[config.mk]
export PLATFORM = ihp-sg13g2
export DESIGN_NAME = sii_ncu_xfer_mon
export DESIGN_NICKNAME = d
export VERILOG_FILES = /design/src/rtl/sii_ncu_xfer_mon_pkg.sv /design/src/rtl/sii_ncu_xfer_mon_sat_counter.sv /design/src/rtl/sii_ncu_xfer_mon.sv
export SDC_FILE = /design/constraint.sdc
export NUM_CORES = 1
export LEC_CHECK = 0
export BUFFER_PORTS_ARGS = -buffer_cell sg13g2_buf_2
export CAP_MARGIN = 15
export CORE_MARGIN = 20
export CORE_UTILIZATION = 55
export DETAILED_ROUTE_END_ITERATION = 7
export PLACE_DENSITY = 0.89
export SYNTH_ARGS = -nofsm -noshare
export SYNTH_HDL_FRONTEND = slang
export SYNTH_SLANG_ARGS = --single-unit
[constraint.sdc]
create_clock -name iol2clk -period 2.7 [get_ports iol2clk]
set_clock_uncertainty 0.2 [all_clocks]
set_input_delay 0.54 -clock iol2clk [delete_from_list [all_inputs] [get_ports iol2clk]]
set_output_delay 0.54 -clock iol2clk [all_outputs]
set_load 0.01 [all_outputs]
[src/rtl/sii_ncu_xfer_mon_pkg.sv]
// Shared state encoding, error-bit positions and header field layout for the
// SII->NCU inbound transfer monitor.
package sii_ncu_mon_pkg;

  typedef enum logic [1:0] {
    ST_IDLE     = 2'd0,
    ST_REQ_WAIT = 2'd1,
    ST_PAYLOAD  = 2'd2
  } mon_state_t;

  localparam int ERR_PAR         = 0;
  localparam int ERR_GNT_NO_REQ  = 1;
  localparam int ERR_GNT_OVERLAP = 2;
  localparam int ERR_TIMEOUT     = 3;

  localparam int HDR_TYPE_MSB = 15;
  localparam int HDR_TYPE_LSB = 13;
  localparam int HDR_CPU_MSB  = 12;
  localparam int HDR_CPU_LSB  = 9;
  localparam int HDR_ID_MSB   = 8;
  localparam int HDR_ID_LSB   = 0;

  // Rebuild the packet header from its type, cpu/thread and id fields of beat 0.
  function automatic logic [15:0] hdr_extract(input logic [15:0] beat0);
    return {beat0[HDR_TYPE_MSB:HDR_TYPE_LSB],
            beat0[HDR_CPU_MSB:HDR_CPU_LSB],
            beat0[HDR_ID_MSB:HDR_ID_LSB]};
  endfunction

endpackage

[src/rtl/sii_ncu_xfer_mon_sat_counter.sv]
// Saturating up-counter: adds 'inc' each cycle, sticks at all ones, and is
// cleared synchronously by 'clr'.
module sat_counter #(
  parameter int W     = 16,
  parameter int INC_W = 1
) (
  input  logic             clk,
  input  logic             clr,
  input  logic [INC_W-1:0] inc,
  output logic [W-1:0]     count
);

  logic [W-1:0] r_count;
  logic [W:0]   w_sum;

  assign w_sum = {1'b0, r_count} + (W+1)'(inc);

  // Accumulate, clamping to all ones instead of wrapping on carry-out.
  always_ff @(posedge clk) begin
    if (clr) begin
      r_count <= '0;
    end else if (w_sum[W]) begin
      r_count <= '1;
    end else begin
      r_count <= w_sum[W-1:0];
    end
  end

  assign count = r_count;

endmodule

[src/rtl/sii_ncu_xfer_mon.sv]
// Passive monitor for the SII->NCU request/grant/payload interface: follows each
// transfer, captures header and payload, checks lane parity and ordering, and
// keeps sticky error flags plus saturating statistics.
module sii_ncu_xfer_mon
  import sii_ncu_mon_pkg::*;
#(
  parameter int DATA_W  = 32,
  parameter int BEATS   = 4,
  parameter int PAR_W   = DATA_W / 16,
  parameter int TIMEOUT = 256,
  parameter int CNT_W   = 16
) (
  input  logic                    iol2clk,
  input  logic                    rst,
  input  logic                    enable,
  input  logic                    sii_ncu_req,
  input  logic                    ncu_sii_gnt,
  input  logic [DATA_W-1:0]       sii_ncu_data,
  input  logic [PAR_W-1:0]        sii_ncu_dparity,
  output logic                    pkt_vld,
  output logic [15:0]             pkt_hdr,
  output logic [BEATS*DATA_W-1:0] pkt_data,
  output logic [BEATS-1:0]        pkt_par_err,
  output logic [3:0]              err_flags,
  output logic [CNT_W-1:0]        req_cnt,
  output logic [CNT_W-1:0]        xfer_cnt,
  output logic [CNT_W-1:0]        err_cnt
);

  localparam int BI_W   = (BEATS > 1) ? $clog2(BEATS) : 1;
  localparam int WAIT_W = $clog2(TIMEOUT + 2);
  localparam logic [BI_W-1:0]   LAST_BEAT = BI_W'(BEATS - 1);
  localparam logic [WAIT_W-1:0] WAIT_LAST = (TIMEOUT > 0) ? WAIT_W'(TIMEOUT - 1) : '0;

  mon_state_t              r_state;
  mon_state_t              w_nextState;
  logic [BI_W-1:0]         r_beatIdx;
  logic [BI_W-1:0]         w_nextBeatIdx;
  logic [BEATS*DATA_W-1:0] r_capData;
  logic [BEATS*DATA_W-1:0] w_mergedData;
  logic [BEATS-1:0]        r_capBad;
  logic [BEATS-1:0]        w_mergedBad;
  logic [PAR_W-1:0]        w_laneXor;
  logic                    w_beatBad;

  logic                    r_pktVld;
  logic [15:0]             r_pktHdr;
  logic [BEATS*DATA_W-1:0] r_pktData;
  logic [BEATS-1:0]        r_pktParErr;
  logic [3:0]              r_errFlags;

  logic                    w_reqEv;
  logic                    w_xferEv;
  logic                    w_evParErr;
  logic                    w_evGntNoReq;
  logic                    w_evOverlap;
  logic                    w_evTimeout;
  logic [2:0]              w_errInc;
  logic [WAIT_W-1:0]       w_waitCnt;
  logic                    w_waitClr;
  logic                    w_waitInc;

  // Recompute each 16-bit lane's even parity and flag the beat if any lane disagrees.
  always_comb begin
    w_laneXor = '0;
    for (int i = 0; i < PAR_W; i++) begin
      w_laneXor[i] = ^sii_ncu_data[16*i +: 16];
    end
    w_beatBad = |(w_laneXor ^ sii_ncu_dparity);
  end

  // Current beat merged into the capture buffer, so the final beat can be
  // published in the same cycle it arrives.
  always_comb begin
    w_mergedData = r_capData;
    w_mergedBad  = r_capBad;
    w_mergedData[int'(r_beatIdx)*DATA_W +: DATA_W] = sii_ncu_data;
    w_mergedBad[r_beatIdx] = w_beatBad;
  end

  // Transfer state machine and the per-cycle events it raises; a low enable
  // forces IDLE and suppresses every event.
  always_comb begin
    w_nextState   = r_state;
    w_nextBeatIdx = r_beatIdx;
    w_reqEv       = 1'b0;
    w_xferEv      = 1'b0;
    w_evParErr    = 1'b0;
    w_evGntNoReq  = 1'b0;
    w_evOverlap   = 1'b0;
    w_evTimeout   = 1'b0;
    case (r_state)
      ST_IDLE: begin
        w_nextBeatIdx = '0;
        if (sii_ncu_req) begin
          w_reqEv     = 1'b1;
          w_nextState = ncu_sii_gnt ? ST_PAYLOAD : ST_REQ_WAIT;
        end else if (ncu_sii_gnt) begin
          w_evGntNoReq = 1'b1;
        end
      end
      ST_REQ_WAIT: begin
        w_nextBeatIdx = '0;
        if (ncu_sii_gnt) begin
          w_nextState = ST_PAYLOAD;
        end else if ((TIMEOUT != 0) && (w_waitCnt == WAIT_LAST)) begin
          w_evTimeout = 1'b1;
          w_nextState = ST_IDLE;
        end
      end
      ST_PAYLOAD: begin
        if (r_beatIdx == LAST_BEAT) begin
          w_xferEv      = 1'b1;
          w_evParErr    = |w_mergedBad;
          w_nextBeatIdx = '0;
          if (ncu_sii_gnt) begin
            w_reqEv     = 1'b1;
            w_nextState = ST_PAYLOAD;
          end else if (sii_ncu_req) begin
            w_reqEv     = 1'b1;
            w_nextState = ST_REQ_WAIT;
          end else begin
            w_nextState = ST_IDLE;
          end
        end else begin
          w_nextBeatIdx = r_beatIdx + 1'b1;
          w_evOverlap   = ncu_sii_gnt;
        end
      end
      default: begin
        w_nextState   = ST_IDLE;
        w_nextBeatIdx = '0;
      end
    endcase
    if (!enable) begin
      w_nextState   = ST_IDLE;
      w_nextBeatIdx = '0;
      w_reqEv       = 1'b0;
      w_xferEv      = 1'b0;
      w_evParErr    = 1'b0;
      w_evGntNoReq  = 1'b0;
      w_evOverlap   = 1'b0;
      w_evTimeout   = 1'b0;
    end
  end

  // State, capture buffer, registered packet outputs and sticky error flags.
  always_ff @(posedge iol2clk) begin
    if (rst) begin
      r_state     <= ST_IDLE;
      r_beatIdx   <= '0;
      r_capData   <= '0;
      r_capBad    <= '0;
      r_pktVld    <= 1'b0;
      r_pktHdr    <= '0;
      r_pktData   <= '0;
      r_pktParErr <= '0;
      r_errFlags  <= '0;
    end else begin
      r_state   <= w_nextState;
      r_beatIdx <= w_nextBeatIdx;
      if ((r_state == ST_PAYLOAD) && enable) begin
        r_capData <= w_mergedData;
        r_capBad  <= w_mergedBad;
      end
      r_pktVld <= w_xferEv;
      if (w_xferEv) begin
        r_pktHdr    <= hdr_extract(w_mergedData[15:0]);
        r_pktData   <= w_mergedData;
        r_pktParErr <= w_mergedBad;
      end
      r_errFlags[ERR_PAR]         <= r_errFlags[ERR_PAR]         | w_evParErr;
      r_errFlags[ERR_GNT_NO_REQ]  <= r_errFlags[ERR_GNT_NO_REQ]  | w_evGntNoReq;
      r_errFlags[ERR_GNT_OVERLAP] <= r_errFlags[ERR_GNT_OVERLAP] | w_evOverlap;
      r_errFlags[ERR_TIMEOUT]     <= r_errFlags[ERR_TIMEOUT]     | w_evTimeout;
    end
  end

  assign w_errInc  = 3'(w_evParErr) + 3'(w_evGntNoReq) + 3'(w_evOverlap) + 3'(w_evTimeout);
  assign w_waitClr = rst | (r_state != ST_REQ_WAIT) | ~enable;
  assign w_waitInc = (r_state == ST_REQ_WAIT);

  sat_counter #(.W(CNT_W), .INC_W(1)) u_reqCnt (
    .clk(iol2clk), .clr(rst), .inc(w_reqEv), .count(req_cnt)
  );

  sat_counter #(.W(CNT_W), .INC_W(1)) u_xferCnt (
    .clk(iol2clk), .clr(rst), .inc(w_xferEv), .count(xfer_cnt)
  );

  sat_counter #(.W(CNT_W), .INC_W(3)) u_errCnt (
    .clk(iol2clk), .clr(rst), .inc(w_errInc), .count(err_cnt)
  );

  sat_counter #(.W(WAIT_W), .INC_W(1)) u_waitCnt (
    .clk(iol2clk), .clr(w_waitClr), .inc(w_waitInc), .count(w_waitCnt)
  );

  assign pkt_vld     = r_pktVld;
  assign pkt_hdr     = r_pktHdr;
  assign pkt_data    = r_pktData;
  assign pkt_par_err = r_pktParErr;
  assign err_flags   = r_errFlags;

endmodule

==> results.tsv, run 1 <==
metric	value	unit
taps	0	
grtUsageTotal	10.8	%
pre_cts_ws	0.0982	ns
layout-drive-gt1-share	15.2	%
via_per_inst	5.59	
cp-end-kind	register	
n_antenna_cell	0	
die_h	249	um
dp_cells	1906	
timing.setup.tns	0	ns
power.leakage	974	nW
irDropWorstVdd	0.00676	V
syn_inst	1386	
drv_slew	0	
postPlaceCellArea	0.0281	mm^2
nets	1994	
cts_buffers	47	
synth_cell_types	36	
syn2layout_area_growth	25.6	%
htreeDepth	3	
ant_nets	0	
antenna_found_initial	0	
fin_ws	0.300	ns
critical_path.cell_chain	nand2_2, a221oi_1, and4_1, and4_1, nand4_1, nor3_2, and2_2, nand4_1, buf_1, o21ai_1	
root_buffer	buf_8	
postCtsSetupRepairBufs	0	
maxSlewHeadroom	76.5	%
grt_first_pass_wirelength	78500	um
worst_pin_slew	0.590	ns
cts-hold-fix-buffers	0	
regArea	0.0146	mm^2
setup_viol	0	
avgRoutedWirePerCell	26.4	um
avgSynthCellArea	17.3	um^2
cp_max_fo	8	
globalplace.congestion	0.557	
ys_seq_area_share	60.7	%
ys_warn_count	1	
clkSlewWorstSetupHoldPaths	0.03	ns
clk_latency	0.31	ns
grt_pass1_vias	11000	
drtPass1Iterations	5	
grt_max_degree	9	
syn_area	0.0240	mm^2
final_cells	1956	
fin_util	70.8	%
port_buffers	239	
arrival	2.38	ns
rows	54	
dpl.hpwl	40000	um
critPathMaxStageDelay	0.24	ns
p_per_area	335	mW/mm^2
start_util	56.4	%
drv_fanout	0	
ys.flop_type	dfrbpq_1	
design_area	0.0302	mm^2
min_period	2.40	ns
required	2.68	ns
die_area	0.0620	mm^2
grt_setup_unrepaired	no	
ys_ff_latch	298	
outcome	completed	
cp_slowest_cell	dfrbpq_1	
finalHoldViolCount	0	
cap_violations	0	
multi_input_area	0.00754	mm^2
synth_common_cells	dfrbpq_1 (298), nand2_1 (273), a21oi_1 (156)	
vias	10900	
grt_overflow	0	
cts_buffer_depth	3	
ys_top_cells_by_area	dfrbpq_1 (61%), nand2_1 (8.2%), a21oi_1 (5.9%)	
synth_top_area_share	60.7	%
cts_tree	done	
cts_sinks	298	
fill_cells	1857	
drc	0	
num_io_pins	240	
fmax	417	MHz
worstSetupPathType	register to register	
synth_most_common_cell	dfrbpq_1	
yosys.area.top_type	dfrbpq_1	
drt-initial-drc-count	751	
hp-class	register to register	
fp.dieW	249	um
finalWirelength	51700	um
worst_setup_path_start_kind	register	
post_cts_resized	0	
period_share	88.9	%
coreArea	0.0426	mm^2
stage by stage:
step / hold slack, ns / power, mW
floorplan: 0.0733 / 6.31
global placement: 0.0819 / 6.41
detailed placement: 0.0876 / 6.42
CTS: 0.0937 / 10.1
global route: 0.108 / 10.3
finish: 0.0932 / 10.1
worst paths after layout:
check	startpoint	end	depth (start not counted)	slack, ns
setup / recovery	r_beatIdx[0]	u_reqCnt.count[5]	10	0.30
hold / removal	u_waitCnt.count[0]	u_waitCnt.count[0]	1	0.09
setup reg to reg	r_beatIdx[0]	u_reqCnt.count[5]	10	0.30
hold reg to reg	u_waitCnt.count[0]	u_waitCnt.count[0]	1	0.09
area by class of cell:
cell class,instances,area share [%]
inverters,129,2.33
flip-flops and latches,298,48.4
tie cells,298,7.16
repair buffers,368,10.3
multi-input cells,813,25.0
clock buffers,50,6.86
where the power goes:
| part | switching [mW] | internal, mW |
|---|---|---|
| Combinational | 0.244 | 0.111 |
| Clock | 1.27 | 2.44 |
| Sequential | 0.0177 | 6.02 |
layer usage:
| metal | GRT usage [%] | share of wire [%] | wire length, um | vias to the layer above |
|---|---|---|---|---|
| Metal5 | 0 | 0.017 | 9 | - |
| Metal2 | 28.4 | 55 | 28300 | 5013 |
| Metal3 | 15.9 | 42 | 21500 | 288 |
| Metal4 | 0.375 | 3.8 | 1950 | 2 |
| Metal1 | - | - | - | 5632 |
registers in the layout, indices dropped and copies added, names as in the netlist:
name / cells
r_state: 2
pkt_vld: 1
u_waitCnt.count: 9
u_xferCnt.count: 16
pkt_hdr: 15
err_flags: 4
r_capData: 96
r_capBad: 4
r_beatIdx: 2
pkt_par_err: 4
u_errCnt.count: 16
pkt_data: 113
u_reqCnt.count: 16
logic make-up after synthesis:
logic type,after synthesis,synth area share (%)
buffers and inverters,274,7.86
muxes,1,0.0755
DFF,298,60.7
AOI/OAI and AO/OA,307,12.6
xor gates and xnor gates,62,3.74
other,1,0.0302
and+or+nand+nor,443,14.9
critical path: cells and delay by family (launching register included):
kind | cells | cell delay (ns)
buffers and inverters | 1 | 0.19
DFF | 1 | 0.24
AOI/OAI and AO/OA | 2 | 0.30
and+or+nand+nor | 7 | 1.34
cell usage in the layout, fill, tap and decap left out:
master	n
buf_16	41
a221oi_1	4
buf_1	127
nor2b_1	5
o21ai_1	28
and3_1	2
or4_1	2
nand3b_1	3
nor2_2	1
mux2_1	1
xnor2_1	49
tiehi	298
a22oi_1	112
buf_8	9
and4_1	7
nor3_2	2
nand2_2	1
a21o_1	7
a21oi_1	156
xor2_1	13
buf_2	241
nor2_1	36
and2_1	16
nand2_1	273
inv_1	129
or2_1	6
dfrbpq_1	298
nor3_1	24
nand4_1	11
nor4_2	1
and2_2	1
nand3_1	39
nor4_1	4
nand2b_1	8
or3_1	1
No activity file was read; power rests on OpenSTA's default activity.
==> inputs of run 2 (changes only) <==
- ABC_AREA: not set -> 1
- PLACE_DENSITY: 0.89 -> 0.88
==> run 2 against run 1 <==
  * The flow now finishes with violations (negative setup slack)
  * Routed wire length increased by 16%
  * Power up 1.8%
  * Die area rose by 6.9%
  * Highest routed layer unchanged
==> results.tsv, run 2 <==
metric	value	unit	change
layout-drive-gt1-share	18.9	%	was 15.2%
violations	negative setup slack		
arrival	3.06	ns	was 2.38 ns
finalWirelength	60000	um	was 51700 um
ys.flop_type	dfrbpq_1		unchanged
hp-class	register to register		unchanged
worst_pin_slew	0.323	ns	was 0.590 ns
critPathMaxStageDelay	0.24	ns	about the same
antenna_found_initial	0		unchanged
nets	2374		was 1994
clkSlewWorstSetupHoldPaths	0.03	ns	about the same
synth_cell_types	31		was 36
grt_pass1_vias	12600		was 11000
design_area	0.0338	mm^2	was 0.0302 mm^2
synth_common_cells	dfrbpq_1 (298), o21ai_1 (278), a21oi_1 (244)		was dfrbpq_1 (298), nand2_1 (273), a21oi_1 (156)
drv_fanout	0		unchanged
num_io_pins	240		unchanged
clk_latency	0.31	ns	about the same
n_antenna_cell	0		unchanged
yosys.area.top_type	dfrbpq_1		unchanged
start_util	56.7	%	was 56.4%
postPlaceCellArea	0.0309	mm^2	was 0.0281 mm^2
fin_ws	-0.389	ns	was 0.300 ns
rows	56		was 54
pre_cts_ws	-0.520	ns	was 0.0982 ns
drc	0		unchanged
setup_viol	16		was 0
cp_max_fo	8		unchanged
avgSynthCellArea	16.3	um^2	was 17.3 um^2
drv_slew	0		unchanged
p_per_area	304	mW/mm^2	was 335 mW/mm^2
period_share	114	%	was 88.9%
layout_commonest_cell	tiehi		
metal2Wirelength	33100	um	was 28300 um
maxSlewHeadroom	87.1	%	was 76.5%
ys_warn_count	1		unchanged
finalHoldViolCount	0		unchanged
globalplace.congestion	0.548		was 0.557
worst_setup_path_start_kind	primary input		was register
routed-wl-metal3	23900	um	was 21500 um
grt_overflow	0		unchanged
cp_slowest_cell	nand4_1		was dfrbpq_1
ant_nets	0		unchanged
cts_buffers	47		unchanged
worstSetupPathType	primary input to register		was register to register
ys_ff_latch	298		unchanged
largest_register_ffs	113		unchanged
cts_sinks	298		unchanged
vias	12900		was 10900
metal4_length	3020	um	was 1950 um
grt_first_pass_wirelength	89000	um	was 78500 um
regArea	0.0146	mm^2	about the same
taps	0		unchanged
irDropWorstVdd	0.0115	V	was 0.00676 V
multi_input_area	0.00923	mm^2	was 0.00754 mm^2
port_buffers	239		unchanged
fmax	324	MHz	was 417 MHz
root_buffer	buf_8		unchanged
ys_seq_area_share	56.1	%	was 60.7%
via_per_inst	5.54		was 5.59
fp.dieW	258	um	was 249 um
drt-initial-drc-count	780		was 751
syn2layout_area_growth	29.8	%	was 25.6%
cts_buffer_depth	3		unchanged
dpl.hpwl	45700	um	was 40000 um
avgRoutedWirePerCell	25.7	um	was 26.4 um
drtPass1Iterations	5		unchanged
cp_common_cell	nand2_2		
cap_violations	0		unchanged
final_cell_mix	tiehi (298), dfrbpq_1 (294), o21ai_1 (278), buf_1 (267), buf_2 (236)		was dfrbpq_1 (298), tiehi (298), nand2_1 (273), buf_2 (241), a21oi_1 (156)
min_period	3.09	ns	was 2.40 ns
outcome	finished, violations left		was completed
synth_top_area_share	56.1	%	was 60.7%
syn_area	0.0260	mm^2	was 0.0240 mm^2
synth_most_common_cell	dfrbpq_1		unchanged
cp-end-kind	register		unchanged
die_area	0.0663	mm^2	was 0.0620 mm^2
required	2.67	ns	was 2.68 ns
ys_top_cells_by_area	dfrbpq_1 (56%), o21ai_1 (9.7%), a21oi_1 (8.5%)		was dfrbpq_1 (61%), nand2_1 (8.2%), a21oi_1 (5.9%)
coreArea	0.0459	mm^2	was 0.0426 mm^2
htreeDepth	3		unchanged
grtUsageTotal	11.5	%	was 10.8%
die_h	258	um	was 249 um
syn_inst	1593		was 1386
grt_max_degree	9		unchanged
cts_tree	done		unchanged
fill_cells	1915		was 1857
power.leakage	1000	nW	was 974 nW
grt_setup_unrepaired	yes		was no
-- run 2: layout make-up --
class | count | share of cell area (%)
clock buffers | 50 | 6.14
inverters | 203 | 3.51
flip-flops and latches | 298 | 43.2
tie cells | 298 | 6.40
multi-input cells | 965 | 27.3
repair buffers | 522 | 13.4
-- run 2: metal layers --
metal | up-vias | part of all wire [%] | GRT usage [%]
Metal1 | 6573 | - | -
Metal2 | 5892 | 55 | 30.9
Metal3 | 481 | 40 | 16.3
Metal5 | - | 0.0033 | 0
Metal4 | 2 | 5.0 | 0.355
-- run 2: repair_timing --
| action | in CTS | in global routing |
|---|---|---|
| hold buffers | 0 | 0 |
| pin swaps | 12 | 27 |
| gates resized for setup | 33 | 49 |
| setup endpoints to repair | 29 | 47 |
| setup buffers | 28 | 29 |
-- run 2: final timing paths --
check / start / end / slack [ns] / cells after the start
max: sii_ncu_data[22] / u_errCnt.count[8] / -0.39 / 26
min: pkt_par_err[3] / pkt_par_err[3] / 0.09 / 2
max reg2reg: r_beatIdx[0] / u_errCnt.count[8] / -0.05 / 21
min reg2reg: pkt_par_err[3] / pkt_par_err[3] / 0.09 / 2
-- run 2: worst max-delay path: cells and delay by family --
family	cells	cell delay (ns)
AND/OR/NAND/NOR	19	1.79
buffers and inverters	4	0.45
AO/OA/AOI/OAI	2	0.17
XOR/XNOR	1	0.11
-- run 2: metrics by stage --
| stage | power (mW) | setup TNS (ns) | cells | utilization [%] | hold slack, ns |
|---|---|---|---|---|---|
| 6_report | 10.3 | -5.43 | 2336 | 73.5 | 0.0910 |
| 5_1_grt | 10.5 | -9.24 | 2336 | 73.5 | 0.109 |
| 4_1_cts | 10.3 | -0.795 | 2317 | 72.8 | 0.0901 |
| 3_5_place_dp | 6.52 | -13.71 | 2239 | 67.3 | 0.0820 |
| 3_3_place_gp | 6.50 | -7.86 | 2239 | 67.3 | 0.0756 |
| 2_1_floorplan | 6.39 | -4.19 | 1890 | - | 0.0667 |
-- run 2: power breakdown --
part / switching [mW] / total (mW) / internal (mW)
combinational: 0.306 / 0.471 / 0.165
clock: 1.29 / 3.74 / 2.44
sequential: 0.0188 / 6.07 / 6.05
-- run 2: cell families after synthesis --
group	count (synthesis)	share of synthesized area [%]
buffers and inverters	329	9.56
xor gates and xnor gates	71	3.96
AOI/OAI and AO/OA	534	18.9
DFF	298	56.1
and+or+nand+nor	360	11.5
other	1	0.0279
==> inputs of run 3 (changes only) <==
--- a/config.mk
+++ b/config.mk
@@ -13,3 +13,3 @@
 export DETAILED_ROUTE_END_ITERATION = 7
-export PLACE_DENSITY = 0.88
+export PLACE_DENSITY = 0.79
 export SYNTH_ARGS = -nofsm -noshare
==> constraint.sdc (replaced) <==
create_clock -name iol2clk -period 2.7 [get_ports iol2clk]
set_clock_uncertainty 0.2 [all_clocks]
set_input_delay 0.81 -clock iol2clk [delete_from_list [all_inputs] [get_ports iol2clk]]
set_output_delay 0.81 -clock iol2clk [all_outputs]
set_load 0.01 [all_outputs]
==> run 3 against run 2 <==
  * The flow still finishes with violations (negative setup slack)
  * Flip-flop and latch count is the same
  * Die area unchanged
  * Sequential share of layout area fell by 0.96 points
  * First-iteration DRC count decreased by 8.5%
  * Via count fell by 1.4%
  * Fmax fell by 0.81%
  * Non-clock buffer count grew 61
==> results.tsv, run 3 (synthesis results as in run 2) <==
metric	value	unit	change
grt_setup_unrepaired	yes		unchanged
syn2layout_area_growth	32.7	%	was 29.8%
worst_pin_slew	0.423	ns	was 0.323 ns
arrival	3.09	ns	was 3.06 ns
fill_cells	1947		was 1915
root_buffer	buf_8		unchanged
grtUsageTotal	11.2	%	was 11.5%
required	2.67	ns	about the same
via_per_inst	5.33		was 5.54
globalplace.congestion	0.556		was 0.548
fp.dieW	258	um	unchanged
grt_max_degree	9		unchanged
cp-end-kind	register		unchanged
dp_cells	2249		was 2239
cts-hold-fix-buffers	0		unchanged
vias	12800		was 12900
p_per_area	298	mW/mm^2	was 304 mW/mm^2
irDropWorstVdd	0.00808	V	was 0.0115 V
dpl.hpwl	43600	um	was 45700 um
cap_violations	0		unchanged
final_cells	2397		was 2336
avgRoutedWirePerCell	24.0	um	was 25.7 um
finalHoldViolCount	0		unchanged
cp_max_fo	8		unchanged
min_period	3.11	ns	was 3.09 ns
fin_ws	-0.415	ns	was -0.389 ns
layout-drive-gt1-share	19.6	%	was 18.9%
finalWirelength	57400	um	was 60000 um
coreArea	0.0459	mm^2	unchanged
cts_buffers	47		unchanged
cts_sinks	298		unchanged
taps	0		unchanged
finalPower	10.3	mW	about the same
cts_buffer_depth	3		unchanged
port_buffers	239		unchanged
fmax	321	MHz	was 324 MHz
die_h	258	um	unchanged
worst_setup_path_start_kind	primary input		unchanged
maxSlewHeadroom	83.1	%	was 87.1%
violations	negative setup slack		unchanged
cts_tree	done		unchanged
start_util	56.7	%	unchanged
clk_latency	0.30	ns	was 0.31 ns
outcome	finished, violations left		unchanged
htreeDepth	3		unchanged
hp-class	register to register		unchanged
rows	56		unchanged
grt_pass1_vias	13000		was 12600
grt_first_pass_wirelength	87500	um	was 89000 um
fin_util	75.2	%	was 73.5%
worstSetupPathType	primary input to register		unchanged
final_cell_mix	buf_1 (301), dfrbpq_1 (298), tiehi (298), o21ai_1 (278), buf_2 (249)		was tiehi (298), dfrbpq_1 (294), o21ai_1 (278), buf_1 (267), buf_2 (236)
antenna_found_initial	0		unchanged
setup_viol	47		was 16
drv_slew	0		unchanged
drt-initial-drc-count	714		was 780
largest_register_ffs	113		unchanged
power.leakage	958	nW	was 1000 nW
drv_fanout	0		unchanged
num_io_pins	240		unchanged
ant_nets	0		unchanged
drc	0		unchanged
layout_commonest_cell	buf_1		was tiehi
nets	2435		was 2374
grt_overflow	0		unchanged
period_share	115	%	was 114%
drtPass1Iterations	5		unchanged
clkSlewWorstSetupHoldPaths	0.03	ns	about the same
die_area	0.0663	mm^2	unchanged
n_antenna_cell	0		unchanged
## run 3: cell count changes in the layout (fill, tap and decap cells not counted), moves of 3 or more
| cell | before | now |
|---|---|---|
| nand2_2 | 41 | 37 |
| dfrbpq_2 | 4 | 0 |
| and2_2 | 4 | 1 |
| dfrbpq_1 | 294 | 298 |
| buf_2 | 236 | 249 |
| inv_2 | 12 | 18 |
| a21oi_1 | 214 | 207 |
| a21oi_2 | 42 | 49 |
| buf_8 | 20 | 34 |
| buf_1 | 267 | 301 |
| and2_1 | 1 | 4 |
| inv_1 | 186 | 179 |
| nand2_1 | 108 | 112 |
## run 3: what timing repair did
item	CTS	global route
pin swaps	20	23
gates resized for setup	48	33
endpoints found under the hold margin	0	0
setup buffers	110	20
setup endpoints to repair	46	81
## run 3: layout make-up
type                    instances  area [um^2]  share of cell area [%]
flip-flops and latches        298        14600                    42.3
multi-input cells             965         9240                    26.8
clock buffers                  50         2070                    6.00
repair buffers                583         5240                    15.2
inverters                     203         1210                    3.50
tie cells                     298         2160                    6.26
## run 3: stage by stage
stage | hold WS, ns | setup TNS (ns) | setup WS, ns | area (um^2)
floorplan | 0.0667 | -14.52 | -0.529 | 28400
global placement | 0.0766 | -20.27 | -0.514 | 31300
detailed placement | 0.0827 | -23.61 | -0.598 | 31300
CTS | 0.0892 | -4.79 | -0.234 | 34400
global route | 0.106 | -19.34 | -0.597 | 34500
finish | 0.0877 | -11.78 | -0.415 | 34500
## run 3: report_power, final
part	internal, mW	switching, mW
Clock	2.44	1.29
Sequential	6.05	0.0189
Combinational	0.193	0.309
## run 3: critical path: stages
cell and delay [ns]:
buf_16 0.05, xor2_1 0.14, xnor2_1 0.15, nand2_2 0.08, nand3_1 0.08, nand2_2 0.07
nand2_2 0.04, nand2_2 0.08, nand2_2 0.09, nand2_2 0.07, nand2_2 0.06, nor2_2 0.04
nand2_2 0.04, nand2_2 0.06, nand3_1 0.07, a21oi_2 0.08, nor3_2 0.09, nand4_1 0.15
nor3_2 0.11, nand4_1 0.10, buf_2 0.12, nor3_2 0.09, nand4_1 0.17, buf_4 0.16
a21oi_2 0.07
## run 3: worst paths after layout
| kind | start | to | slack [ns] | cells after the start |
|---|---|---|---|---|
| hold / removal | pkt_data[127] | pkt_data[127] | 0.09 | 2 |
| setup reg to reg | r_state[1] | u_xferCnt.count[10] | 0.01 | 32 |
| setup / recovery | sii_ncu_data[1] | u_errCnt.count[8] | -0.41 | 25 |
| hold reg to reg | pkt_data[127] | pkt_data[127] | 0.09 | 2 |
## run 3: layer usage
metal,global-route usage [%],up-vias,wire (um)
Metal5,0,-,33
Metal2,28.7,5739,31200
Metal1,-,6709,-
Metal4,0.362,4,2090
Metal3,16.9,319,24100
